===== src/rtl/div_pkg.sv =====
// -----------------------------------------------------------------------------
// div_pkg
// Shared definitions for the sign-magnitude sequential divider.
//   DEF_MAG_W  : default magnitude width used by the divider
//   CNT_W      : iteration counter width for the default magnitude width
//   state_t    : divider FSM states (IDLE, CALC, DONE)
//   sign_norm  : clears the sign bit of a zero magnitude so no -0 is produced
// -----------------------------------------------------------------------------
package div_pkg;

    localparam int DEF_MAG_W = 2;
    localparam int CNT_W     = $clog2(DEF_MAG_W + 1);

    typedef enum logic [1:0] {
        IDLE,
        CALC,
        DONE
    } state_t;

    // A zero magnitude always carries a positive sign.
    function automatic logic sign_norm(input logic sign, input logic mag_is_zero);
        return sign & ~mag_is_zero;
    endfunction

endpackage


===== src/rtl/div_step.sv =====
// -----------------------------------------------------------------------------
// div_step
// One combinational restoring-division step.
//   rem_in   : partial remainder before this step
//   bit_in   : next dividend bit (shifted in from the right)
//   divisor  : divisor magnitude
//   rem_out  : partial remainder after this step
//   q_bit    : quotient bit produced by this step
// -----------------------------------------------------------------------------
module div_step #(
    parameter int MAG_W = 2
) (
    input  logic [MAG_W-1:0] rem_in,
    input  logic             bit_in,
    input  logic [MAG_W-1:0] divisor,
    output logic [MAG_W-1:0] rem_out,
    output logic             q_bit
);

    logic [MAG_W:0]   shifted;
    logic [MAG_W+1:0] diff;

    // Shift the next dividend bit in and trial-subtract the divisor. The extra
    // top bit of diff is the borrow: when clear the difference is kept and the
    // quotient bit is 1, otherwise the shifted value is restored. Either result
    // is smaller than the divisor, so it always fits back into MAG_W bits.
    always_comb begin
        shifted = {rem_in, bit_in};
        diff    = {1'b0, shifted} - {2'b00, divisor};
        q_bit   = ~diff[MAG_W+1];
        rem_out = MAG_W'(q_bit ? diff : {1'b0, shifted});
    end

endmodule


===== src/rtl/sm_seq_divider.sv =====
// -----------------------------------------------------------------------------
// sm_seq_divider
// Iterative sign-magnitude restoring divider, one quotient bit per clock.
// Operands/results are MAG_W+1 bits: MSB = sign (1 = negative), rest = magnitude.
// MAG_W must be at least 2.
//   i_clk    : clock, rising edge
//   i_rst_n  : asynchronous active-low reset
//   i_start  : request, sampled only while idle
//   i_A/i_B  : dividend / divisor
//   o_busy   : high whenever the FSM is not idle
//   o_done   : one-cycle pulse, results valid from this cycle
//   o_quot   : quotient, truncated toward zero
//   o_rem    : remainder, carries the dividend sign
//   o_Z      : quotient magnitude is zero
//   o_DZ     : divide by zero (divisor magnitude zero)
// Optional feature macro: DIV_EARLY_TERM_EN -- when defined, |A| < |B| with a
// non-zero divisor skips the iterations and finishes straight away.
// -----------------------------------------------------------------------------
module sm_seq_divider
    import div_pkg::*;
#(
    parameter int MAG_W = DEF_MAG_W
) (
    input  logic             i_clk,
    input  logic             i_rst_n,
    input  logic             i_start,
    input  logic [MAG_W:0]   i_A,
    input  logic [MAG_W:0]   i_B,
    output logic             o_busy,
    output logic             o_done,
    output logic [MAG_W:0]   o_quot,
    output logic [MAG_W:0]   o_rem,
    output logic             o_Z,
    output logic             o_DZ
);

    localparam int CNT_BITS = $clog2(MAG_W + 1);

    state_t              state;
    logic [CNT_BITS-1:0] cnt;
    logic [MAG_W-1:0]    a_mag;
    logic [MAG_W-1:0]    b_mag;
    logic                a_sign;
    logic                b_sign;
    logic [MAG_W-1:0]    prem;
    logic [MAG_W-1:0]    qbits;
    logic                dz_flag;
    logic                skip;

    logic [MAG_W-1:0]    step_rem;
    logic                step_q;
    logic [MAG_W-1:0]    a_in_mag;
    logic [MAG_W-1:0]    b_in_mag;

    assign a_in_mag = i_A[MAG_W-1:0];
    assign b_in_mag = i_B[MAG_W-1:0];

    // The dividend is consumed MSB first from the top of the a_mag shifter.
    div_step #(
        .MAG_W(MAG_W)
    ) u_step (
        .rem_in (prem),
        .bit_in (a_mag[MAG_W-1]),
        .divisor(b_mag),
        .rem_out(step_rem),
        .q_bit  (step_q)
    );

    // Main FSM with registered outputs. The shortcut routes (divide by zero and
    // the optional early termination) preload the quotient/remainder registers
    // with their final values so that DONE publishes every result the same way.
    // Those routes linger one extra cycle in DONE (skip) so their done pulse
    // lands two edges after the accepting edge; the normal route arrives in
    // DONE on its last iteration and pulses on the following edge.
    always_ff @(posedge i_clk or negedge i_rst_n) begin
        if (!i_rst_n) begin
            state   <= IDLE;
            cnt     <= '0;
            a_mag   <= '0;
            b_mag   <= '0;
            a_sign  <= 1'b0;
            b_sign  <= 1'b0;
            prem    <= '0;
            qbits   <= '0;
            dz_flag <= 1'b0;
            skip    <= 1'b0;
            o_busy  <= 1'b0;
            o_done  <= 1'b0;
            o_quot  <= '0;
            o_rem   <= '0;
            o_Z     <= 1'b0;
            o_DZ    <= 1'b0;
        end else begin
            o_done <= 1'b0;
            case (state)
                IDLE: begin
                    if (i_start) begin
                        a_sign <= i_A[MAG_W];
                        b_sign <= i_B[MAG_W];
                        b_mag  <= b_in_mag;
                        a_mag  <= a_in_mag;
                        o_busy <= 1'b1;
                        o_DZ   <= 1'b0;
                        if (b_in_mag == '0) begin
                            dz_flag <= 1'b1;
                            skip    <= 1'b1;
                            prem    <= a_in_mag;
                            qbits   <= '1;
                            state   <= DONE;
                        end
`ifdef DIV_EARLY_TERM_EN
                        else if (a_in_mag < b_in_mag) begin
                            dz_flag <= 1'b0;
                            skip    <= 1'b1;
                            prem    <= a_in_mag;
                            qbits   <= '0;
                            state   <= DONE;
                        end
`endif
                        else begin
                            dz_flag <= 1'b0;
                            skip    <= 1'b0;
                            prem    <= '0;
                            qbits   <= '0;
                            cnt     <= CNT_BITS'(MAG_W - 1);
                            state   <= CALC;
                        end
                    end
                end
                CALC: begin
                    prem  <= step_rem;
                    qbits <= {qbits[MAG_W-2:0], step_q};
                    a_mag <= a_mag << 1;
                    if (cnt == '0) begin
                        state <= DONE;
                    end else begin
                        cnt <= cnt - CNT_BITS'(1);
                    end
                end
                DONE: begin
                    if (skip) begin
                        skip <= 1'b0;
                    end else begin
                        state  <= IDLE;
                        o_busy <= 1'b0;
                        o_done <= 1'b1;
                        o_quot <= {sign_norm(a_sign ^ b_sign, qbits == '0), qbits};
                        o_rem  <= {sign_norm(a_sign, prem == '0), prem};
                        o_Z    <= (qbits == '0);
                        o_DZ   <= dz_flag;
                    end
                end
                default: begin
                    state <= IDLE;
                end
            endcase
        end
    end

endmodule


===== config.mk =====
export PLATFORM = ihp-sg13g2
export DESIGN_NAME = sm_seq_divider
export DESIGN_NICKNAME = d
export VERILOG_FILES = /design/src/rtl/div_pkg.sv /design/src/rtl/div_step.sv /design/src/rtl/sm_seq_divider.sv
export SDC_FILE = /design/constraint.sdc
export NUM_CORES = 1
export LEC_CHECK = 0
export ABC_AREA = 1
export BUFFER_PORTS_ARGS = -buffer_cell sg13g2_buf_2
export CORE_AREA = 22 22 87 90
export DETAILED_ROUTE_END_ITERATION = 7
export DIE_AREA = 0 0 109 112
export GPL_TIMING_DRIVEN = 1
export PLACE_DENSITY = 0.78
export SLEW_MARGIN = 5
export SYNTH_ARGS = -nofsm -noshare
export SYNTH_HDL_FRONTEND = slang
export SYNTH_HIERARCHICAL = 1
export SYNTH_SLANG_ARGS = --single-unit

===== constraint.sdc =====
create_clock -name i_clk -period 2.8 [get_ports i_clk]
set_clock_uncertainty 0.2 [all_clocks]
set_input_delay 0.56 -clock i_clk [delete_from_list [all_inputs] [get_ports i_clk]]
set_output_delay 0.56 -clock i_clk [all_outputs]
set_load 0.01 [all_outputs]

==> run summary, run 1 <==
The worst-path maximum fanout came out at 8. The initial core utilization came out at 0.538. Leaving out fill and tap cells, the most frequent cells in the layout are sg13g2_dfrbpq_1 (26), sg13g2_buf_2 (23), sg13g2_nand2_1 (22), sg13g2_inv_1 (16), sg13g2_o21ai_1 (13). The number of distinct library cells after synthesis is 21. STA classifies the critical path endpoint as an async pin. Dividing total power by cell area gives a power density of 541 mW/mm^2. The total DRC errors in the routed layout is 0. The synthesized area came out at 0.00224 sq mm. The startpoint identified for the worst register-to-register timing path is prem[0].

The post-synthesis sequential area ratio is 0.569. Headroom to the max-slew limit came out at 0.918. The reg2reg setup slack is 1.57 ns. The clock transition time at the flip-flop clock pins of the worst setup and hold paths is 0.07 ns. The flow ran to the end, and the final reports show no timing, DRC or antenna violations.

Across the run, the number of max-cap violations was 0. The number of clock buffers added by TritonCTS is 5. The count of routing violations after the opening detailed-route iteration came out at 60.

Setup repair after global routing left no endpoint under its margin. The setup TNS came out at 0 ns. The clock drives 26 sinks.

The count of state elements after synthesis is 26. The post-synthesis average cell area is 16.7 sq um. The multi-input combinational cells in the finished layout cover a total of 831 sq um. The H-tree was split into 2 levels.

The number of vias in the routed layout is 968. The most common library cell in the layout ignoring fill and taps is sg13g2_dfrbpq_1. The most critical setup path has its startpoint at i_rst_n. The peak supply drop came out at 0.00506 V. The worst register-to-register path ends at prem[0].

The pin slew with the least headroom to its limit came out at 0.206 ns. Summed over all layers, the global routing overflow is 0. Dividing the final minimum period by the clock period gives 0.455. The total die area came out at 0.0122 sq mm. The fraction of layout cells with a size suffix above 1 came out at 0.238. The total core area came out at 0.00416 sq mm. The first-pass iteration count of the detailed router is 4. The wire length on Metal3 came out at 1.53 mm.

The via-per-instance ratio came out at 5.90. The maximum clock path buffer count is 2. The final hold violation count came to 0. Data arrives at the worst endpoint at 1.12 ns. The detailed router used layers up to and including Metal4. The clock reaches the later pin of the worst-skew pair after 0.21 ns. The final critical path time including I/O delays and setup came out at 1.27 ns. Counting cells, the worst reg-to-reg path comes to 8. After clock tree synthesis, the flow added hold-fix buffers numbering 0. The post-cts resize count came out at 0. The cell at the root of the clock tree is sg13g2_buf_2. The Metal2 wire length is 2.08 mm.

The number of antenna violations at the first check in global routing is 0. The wire length after detailed routing is 3.68 mm. The min-delay analysis places its worst path in the category flop to flop. The row count is 17. The wire length of the first global-routing pass came out at 6.07 mm. The width of the die is 109 um. The final setup violation count is 0.

Entering global routing, the biggest net connects 9 pins. The routed wire length per instance is 22.5 um. The count of pins on the block boundary is 19.

Synthesis produced 134 cells. The via count of the first global-routing pass came to 989. The number of max-fanout violations in the final report came out at 0.

Fill cells in the final layout number 232. The flow inserted 0 tap cells. The overall power after layout came out at 0.00135 W. STA puts the critical path data required time at 2.65 ns. Port buffering added 18 buffers.

TritonCTS built the clock tree. The area overhead of the layout relative to synthesis is 11.1%. The global router's overall resource usage came out at 0.0456. The synthesized netlist net count is 143.

The global placer's final weighted congestion came out at 0.516. In this run the worst setup path terminates at o_Z. The final layout contains 173 nets. The area used by sequential logic in the layout came out at 0.00127 sq mm. The static leakage came out at 115 nW. The startpoint class of the critical path is an input port.

The critical setup path kind is input port to async pin. The number of antenna diodes in the final layout is 0. The die is 112 um tall.

The maximum achievable frequency came out at 0.786 GHz. In this run the post-CTS setup repair buffer count came out at 0. The residual antenna-violating net count after detailed routing is 0. The detailed-placement wirelength estimate is 2.92 mm. The routed design uses 78 um of Metal4 wire. The count of pins over their slew limit came out at 0.

The total of warnings raised by yosys came out at 4.
[cells in the mapped netlist]
library cell,instances,area share
sg13g2_a22oi_1,3,0.015
sg13g2_a21oi_1,8,0.032
sg13g2_dfrbpq_1,26,0.57
sg13g2_inv_4,2,0.0097
sg13g2_nor3_2,1,0.0073
sg13g2_nand2_2,4,0.019
sg13g2_nand3_1,8,0.032
sg13g2_o21ai_1,13,0.053
sg13g2_inv_2,3,0.0097
sg13g2_nor2_1,10,0.032
sg13g2_xnor2_1,2,0.013
sg13g2_a21oi_2,1,0.0065
sg13g2_buf_4,1,0.0065
sg13g2_nor2_2,5,0.024
sg13g2_mux2_1,4,0.032
sg13g2_nor3_1,2,0.0081
sg13g2_nand2b_1,3,0.012
sg13g2_a21o_1,1,0.0057
sg13g2_xor2_1,1,0.0065
sg13g2_inv_1,14,0.034
sg13g2_nand2_1,22,0.071
[registers in the layout, indices dropped and copies added (netlist names)]
name,count
prem,2
b_sign,1
o_DZ,1
a_sign,1
o_quot,3
a_mag,2
dz_flag,1
o_Z,1
o_done,1
o_busy,1
o_rem,3
cnt,2
state,2
b_mag,2
skip,1
qbits,2
[logic make-up (layout without fill, tap and decap cells)]
kind of cell	Yosys count	after routing	synth area share
AND/OR/NAND/NOR	55	55	0.207
AO/OA/AOI/OAI	26	26	0.112
flip-flops	26	26	0.569
buffers and inverters	20	50	0.0600
multiplexers	4	4	0.0324
XOR/XNOR	3	3	0.0194
[power by group]
part	switching, W	total (W)	internal, W
sequential	0.0000802	0.000805	0.000725
combinational	0.000246	0.000427	0.000182
clock	0.0000757	0.000114	0.0000381
[layer usage]
| metal | track usage | up-vias |
|---|---|---|
| Metal5 | 0 | - |
| Metal4 | 0 | 0 |
| Metal3 | 0.0673 | 20 |
| Metal2 | 0.123 | 429 |
| Metal1 | - | 519 |
[stage by stage]
stage	std cells	setup WS (ns)	area [sq um]	hold slack [ns]	util
floorplan	134	1.54	2240	0.0768	-
global placement	157	1.32	2430	0.0753	0.584
detailed placement	157	1.30	2430	0.0805	0.584
CTS	164	1.52	2490	0.0995	0.597
global route	164	1.45	2490	0.125	0.597
finish	164	1.53	2490	0.0980	0.597
[worst max-delay path: stages]
cell and delay, ns:
sg13g2_buf_2 0.12, sg13g2_buf_1 0.22, sg13g2_buf_1 0.22
[worst min path at each step]
stage                       start  slack (ns)  cells past startpoint      end
after floorplan           dz_flag        0.08                      2  dz_flag
after global placement        o_Z        0.08                      2      o_Z
after detailed placement     o_DZ        0.08                      2     o_DZ
after CTS                    o_DZ         0.1                      2     o_DZ
after global routing         o_DZ        0.13                      2     o_DZ
final                        o_DZ         0.1                      2     o_DZ
[area by class of cell]
class	instances	share of cell area
Timing Repair Buffer	24	0.0832
Clock inverter	2	0.00438
Sequential cell	26	0.512
Clock buffer	5	0.0182
Inverter	19	0.0481
Multi-Input combinational cell	88	0.334
Note: power is estimated with default switching activity, not from simulation.
==> run 2, diff against run 1 <==
- CORE_AREA: 22 22 87 90 -> 22 22 90 93
- DIE_AREA: 0 0 109 112 -> 0 0 112 115
- PLACE_DENSITY: 0.78 -> 0.75
- clock period: 2.8 -> 1.06 ns (I/O delays scaled with it)
==> run 2 against run 1 <==
Setup slack lost 1.7 ns. The run now ends with negative setup slack unresolved. Critical path depth grew 6. Sequential cell count is the same. Count of clock-buffer cells in the layout grew 1.
==> run summary, run 2 (synthesis results as in run 1) <==
The run finished, with violations left. The largest registers in the layout are o_quot: 3 flops, o_rem: 3 flops. The post-placement cell count is 166. The first detailed-routing pass ran for 4 iterations. The design area is 0.00272 sq mm. The ratio of final minimum period to clock period came out at 1.13. The global placer's final weighted congestion came out at 0.492. The final hold violation count is 0. In this run the critical register-to-register path is launched from b_mag[1]. The overall power after layout came out at 0.00373 W. The count of pins on the block boundary is 19. The static leakage is 132 nW. The final net count came out at 192. The areal power density over the cells came out at 1370 mW/mm^2. In this run the worst hold path is classified as input port to async pin. The routed wire length per instance is 21.2 um. The wire length after detailed routing is 3.90 mm. CTS placed an instance of sg13g2_buf_2 at the clock tree root. The count of pins over their slew limit came out at 0. The detailed-placement wirelength estimate came out at 2.81 mm. Max-cap violations in this run came to 0.

The part of the power in the clock network is 0.084. The row count came out at 18. Entering global routing, the biggest net connects 9 pins. The die covers 0.0129 sq mm. Data on the critical path is required at its endpoint by 0.94 ns. The layer carrying the most global-route usage is Metal2. The part of the total power dissipated in combinational logic is 0.350. Setup repair after global routing could not meet its margin everywhere. The count of input and output buffers is 18.

The startpoint class of the critical path is a flop. The clock tree from TritonCTS is done. The number of filler instances in the final layout came out at 256.

The residual antenna-violating net count after detailed routing is 0. The clock latency of the later-clocked register in the worst-skew pair came out at 0.21 ns. The clock transition time at the flip-flop clock pins of the worst setup and hold paths is 0.08 ns. The worst max-slew margin expressed relative to the limit is 0.945.

The minimum setup slack in the final design came out at -0.142 ns. The global router's overall resource usage is 0.0441. The count of routing violations after the opening detailed-route iteration is 95. The setup TNS is -0.335 ns. The worst-path maximum fanout is 3. The number of antenna cells inserted came out at 0. STA classifies the critical path endpoint as a flop.

The total DRC errors in the routed layout is 0. The final standard cell count with taps included and fillers excluded is 184. The critical path is of the flop to flop type. The area overhead of the layout relative to synthesis came out at 21.3%.

In the global route stage, Metal4 resource usage came out at 0. Setup violations remaining at the end of the flow were counted as 3. The die span in y is 115 um. The maximum achievable frequency is 0.832 GHz.

The tree built by TritonCTS fans out to 26 sinks. Across all register-to-register paths, the minimum setup slack is -0.14 ns. The maximum level of the CTS H-tree is 2. The wire length of the first global-routing pass came out at 6.03 mm.

The number of antenna violations at the first check in global routing was 0. The register share of total power is 0.566. In the global route stage, Metal2 resource usage came out at 0.119. The maximum clock path buffer count came out at 2. The library cell used most frequently in the layout, excluding fill and tap cells, is sg13g2_buf_2.

For the worst setup path, the data arrival time is 1.08 ns. The sum of overflow across all layers after global routing is 0. The switching part of the total is 0.293.

The fraction of layout cells with a size suffix above 1 came out at 0.283. The via-per-instance ratio came out at 5.61. The number of tap cells inserted came out at 0. The pin slew with the least headroom to its limit came out at 0.137 ns. TritonCTS created 5 clock buffers. The via count of the first global-routing pass was 1023. The cell-internal power came out at 0.00264 W. Leaving out fill and tap cells, the most frequent cells in the layout are sg13g2_buf_2 (30), sg13g2_nand2_1 (22), sg13g2_dfrbpq_1 (22), sg13g2_inv_1 (15), sg13g2_o21ai_1 (13). The number of vias in the routed layout is 1033. Subtracting the final worst setup slack from the clock period gives 1.20 ns.

The Metal3 layer usage reported by global route is 0.0656. The final reports fail on negative setup slack. The number of max-fanout violations in the final report is 0. The terminus of the critical flop-to-flop path is qbits[0]. The worst hold slack across all endpoints is 0.0306 ns.

The placed cell area came out at 0.00251 sq mm. The initial core utilization is 0.486. The switching power is 0.00109 W.

From left edge to right edge, the die measures 112 um. The depth of the most critical reg-to-reg path came out at 9. The peak supply drop is 0.00720 V. The total core area is 0.00460 sq mm.
## run 2: critical path: stages, from the launching register on
cell	delay, ns
sg13g2_dfrbpq_2	0.22
sg13g2_xnor2_1	0.11
sg13g2_nand2_1	0.08
sg13g2_nand3_1	0.06
sg13g2_buf_2	0.09
sg13g2_buf_2	0.08
sg13g2_inv_2	0.03
sg13g2_o21ai_1	0.08
sg13g2_nand2_1	0.08
sg13g2_o21ai_1	0.04
## run 2: final cells by class
class                   instances  area (sq um)  area share
flip-flops and latches         26          1280       0.472
multi-input cells              88           831       0.306
repair buffers                 43           419       0.154
inverters                      19           122      0.0448
clock buffers                   6          52.6      0.0194
clock inverters                 2          10.9     0.00401
## run 2: worst max path at each step
| stage | start | to | slack [ns] | cells past startpoint |
|---|---|---|---|---|
| floorplan | prem[0] | prem[0] | 0.007 | 7 |
| global placement | prem[0] | prem[0] | 0.01 | 7 |
| detailed placement | prem[0] | prem[0] | -0.07 | 7 |
| CTS | b_mag[1] | prem[0] | -0.06 | 8 |
| global route | b_mag[1] | qbits[0] | -0.21 | 9 |
| finish | b_mag[1] | qbits[0] | -0.14 | 9 |
## run 2: per-layer routing
layer	wire, um	part of all wire	vias up
Metal1	-	-	552
Metal5	0	0	-
Metal4	101	0.026	0
Metal2	2180	0.56	457
Metal3	1610	0.41	24
## run 2: timing repair
item                                    in CTS  in global routing
hold buffers                                 5                  1
setup buffers                                2                  3
endpoints found under the setup margin       5                 10
resized for setup                            2                  5
hold endpoints to repair                     6                  1
pin swaps                                    3                  5
## run 2: per-stage QoR
stage / util / worst slack, ns
after global routing: 0.590 / -0.206
after detailed placement: 0.545 / -0.0679
after CTS: 0.581 / -0.0605
after floorplan: - / 0.00703
final: 0.590 / -0.142
after global placement: 0.545 / 0.0121
## run 2: power by group through the flow
| stage | combinational, W | sequential, W | clock [W] |
|---|---|---|---|
| after global routing | 0.00145 | 0.00214 | 0.000362 |
| after detailed placement | 0.00119 | 0.00214 | 0 |
| final | 0.00131 | 0.00211 | 0.000313 |
| after global placement | 0.00116 | 0.00212 | 0 |
| after floorplan | 0.000762 | 0.00215 | 0 |
| after CTS | 0.00125 | 0.00211 | 0.000327 |
==> run 3, diff against run 2 <==
- CORE_AREA: 22 22 90 93 -> 22 22 94 97
- DIE_AREA: 0 0 112 115 -> 0 0 116 119
- HOLD_SLACK_MARGIN: not set -> 0.15
- PLACE_DENSITY: 0.75 -> 0.68
==> run 3 against run 2 <==
First-iteration DRC count down 48%. Design area increased by 10%. Highest routed layer unchanged. Sequential share of layout area is 4.3 points lower. Critical path depth is 2 lower. The flow still finishes with violations (negative setup slack). Non-clock buffer count rose by 20.
==> run summary, run 3 (synthesis results as in run 1) <==
The flow ran to the end, but the final reports show violations. The final reports fail on negative setup slack. The peak supply drop came out at 0.00803 V. The number of buffers and inverters on the critical path is 2. The routed design has 4.03 mm of wire. The via-per-instance ratio is 5.29. In this run the tightest slew margin relative to its limit is 0.922. The worst setup path is launched from an input port. At the pin with the least slew margin, the transition time is 0.195 ns.

The cell sitting at the root of the clock tree is a sg13g2_buf_4. The final critical path time including I/O delays and setup is 1.21 ns. Broken down by cell family, the worst path's largest delay share belongs to buffers and inverters.

At the worst endpoint, the required time is 0.94 ns. The placed cell area came out at 0.00252 sq mm. The final net count is 212. The static leakage came out at 153 nW. The worst setup path is captured at a flop. The count of pins over their slew limit is 0. In this design, the critical path's most frequently occurring cell is sg13g2_nand2_1.

The total core area came out at 0.00514 sq mm. The number of max-fanout violations in the final report came out at 0. The post-placement worst setup slack came out at -0.0710 ns.

The largest registers in the layout are o_quot: 3 flops, o_rem: 3 flops. The via count of the first global-routing pass is 1142. The number of antenna violations at the first check in global routing is 0. The wire length of the first global-routing pass is 6.63 mm. The ratio of final minimum period to clock period is 1.15. The number of max-capacitance violations reported came out at 0. The final hold violation count was 0. The most common library cell in the layout ignoring fill and taps is sg13g2_buf_1. The worst register-to-register path begins at b_mag[1]. The initial core utilization came out at 0.436. The final route contains 1079 vias. The clock latency of the later-clocked register in the worst-skew pair is 0.20 ns. STA puts the critical path data arrival time at 1.10 ns. The count of input and output buffers came out at 18. During I/O placement, the number of pins put on the boundary was 19. The pre-antenna-repair detailed-routing pass consisted of 4 iterations. Setup repair after global routing could not meet its margin everywhere.

The CTS sink count came out at 26. The maximum level of the CTS H-tree is 2. The areal power density over the cells came out at 1370 mW/mm^2. The routed wire length per instance is 19.8 um. Setup violations remaining at the end of the flow were counted as 9. Counting the buffers created by CTS gives 5.

Of all nets on the critical path, the largest fanout is 5. The pin count of the biggest net entering global routing came out at 9. On the critical path, the stage with the largest delay is an instance of sg13g2_dlygate4sd3_1. For the final routed database, the setup TNS stands at -0.928 ns. The clock transition time at the flip-flop clock pins of the worst setup and hold paths is 0.05 ns. In this run the most critical hold path is launched from i_B[1]. The maximum clock path buffer count is 2.

The finished cells cover 0.00299 sq mm. The maximum achievable frequency is 0.824 GHz. The area overhead of the layout relative to synthesis came out at 33.4%. The total DRC errors in the routed layout came out at 0.

The most critical setup path has its startpoint at i_B[0]. The overall power after layout came out at 0.00411 W. The clock tree from TritonCTS is done.

In the final layout, the share of cells above drive strength 1 is 0.240. The total die area is 0.0138 sq mm. The sum of overflow across all layers after global routing came out at 0. The residual antenna-violating net count after detailed routing is 0. The global router's overall resource usage is 0.0431. The die span in y is 119 um. The count of routing violations after the opening detailed-route iteration came out at 49. The initialized floorplan defines 19 standard-cell rows. The class of the tightest hold or removal check is input port to flop. Traced cell by cell, the critical path runs through buf_2, dlygate4sd3_1, nor2_2, nand2_1, nand2_1, nand3_1, nand2b_1. The number of tap cells inserted is 0. Once detailed placement completed, the half-perimeter wirelength came to 2.95 mm. The congestion estimate from routability-driven global placement came to 0.510.

The number of antenna diodes in the final layout is 0. The library cells used most frequently in the layout, excluding fill and tap cells, are sg13g2_buf_1 (25), sg13g2_dfrbpq_1 (22), sg13g2_buf_2 (21), sg13g2_nand2_1 (20), sg13g2_dlygate4sd3_1 (17). The critical setup path kind is input port to flop.

Measured along the x axis, the die boundary spans 116 um. The largest incremental delay on the critical path is 0.39 ns. After layout, the worst setup slack is -0.154 ns.
[run 3: cell type report]
| cell class | count | area [sq um] |
|---|---|---|
| fill | 288 | 2150 |
| sequential | 26 | 1280 |
| multi-input combinational | 88 | 838 |
| timing repair buffer | 63 | 657 |
| inverter | 19 | 120 |
| clock buffer | 6 | 79.8 |
| clock inverter | 2 | 10.9 |
[run 3: metal layers]
metal | track usage | up-vias | wire (um)
Metal1 | - | 597 | -
Metal2 | 0.116 | 474 | 2340
Metal3 | 0.0631 | 8 | 1640
Metal4 | 0.000703 | 0 | 47
Metal5 | 0 | - | 0
[run 3: path summary, 6_finish.rpt]
| check | cells after the start | slack [ns] | to |
|---|---|---|---|
| worst max register to register | 8 | -0.13 | prem[0] |
| worst min-delay path | 2 | 0.02 | b_mag[1] |
| worst min register to register | 2 | 0.11 | a_mag[0] |
| min in group asynchronous | 2 | 0.16 | state[0] |
| max in group asynchronous | 2 | 0.41 | b_sign |
| worst max-delay path | 7 | -0.15 | state[1] |
[run 3: what timing repair did]
action | in CTS | in global routing
setup buffers | 3 | 8
hold buffers | 19 | 1
endpoints found under the setup margin | 3 | 12
endpoints found under the hold margin | 23 | 8
resized for setup | 1 | 5
pin swaps | 2 | 11
[run 3: stage by stage]
| stage | instances | hold WS, ns | util |
|---|---|---|---|
| after floorplan | 134 | 0.0768 | - |
| after global placement | 168 | 0.0767 | 0.491 |
| after detailed placement | 168 | 0.0838 | 0.491 |
| after CTS | 198 | 0.0107 | 0.574 |
| after global routing | 204 | 0.0121 | 0.581 |
| final | 204 | 0.0168 | 0.581 |
[run 3: where the power goes]
group | total, W | switching [W] | internal [W]
Combinational | 0.00161 | 0.000774 | 0.000832
Sequential | 0.00210 | 0.000159 | 0.00194
Clock | 0.000403 | 0.000212 | 0.000191
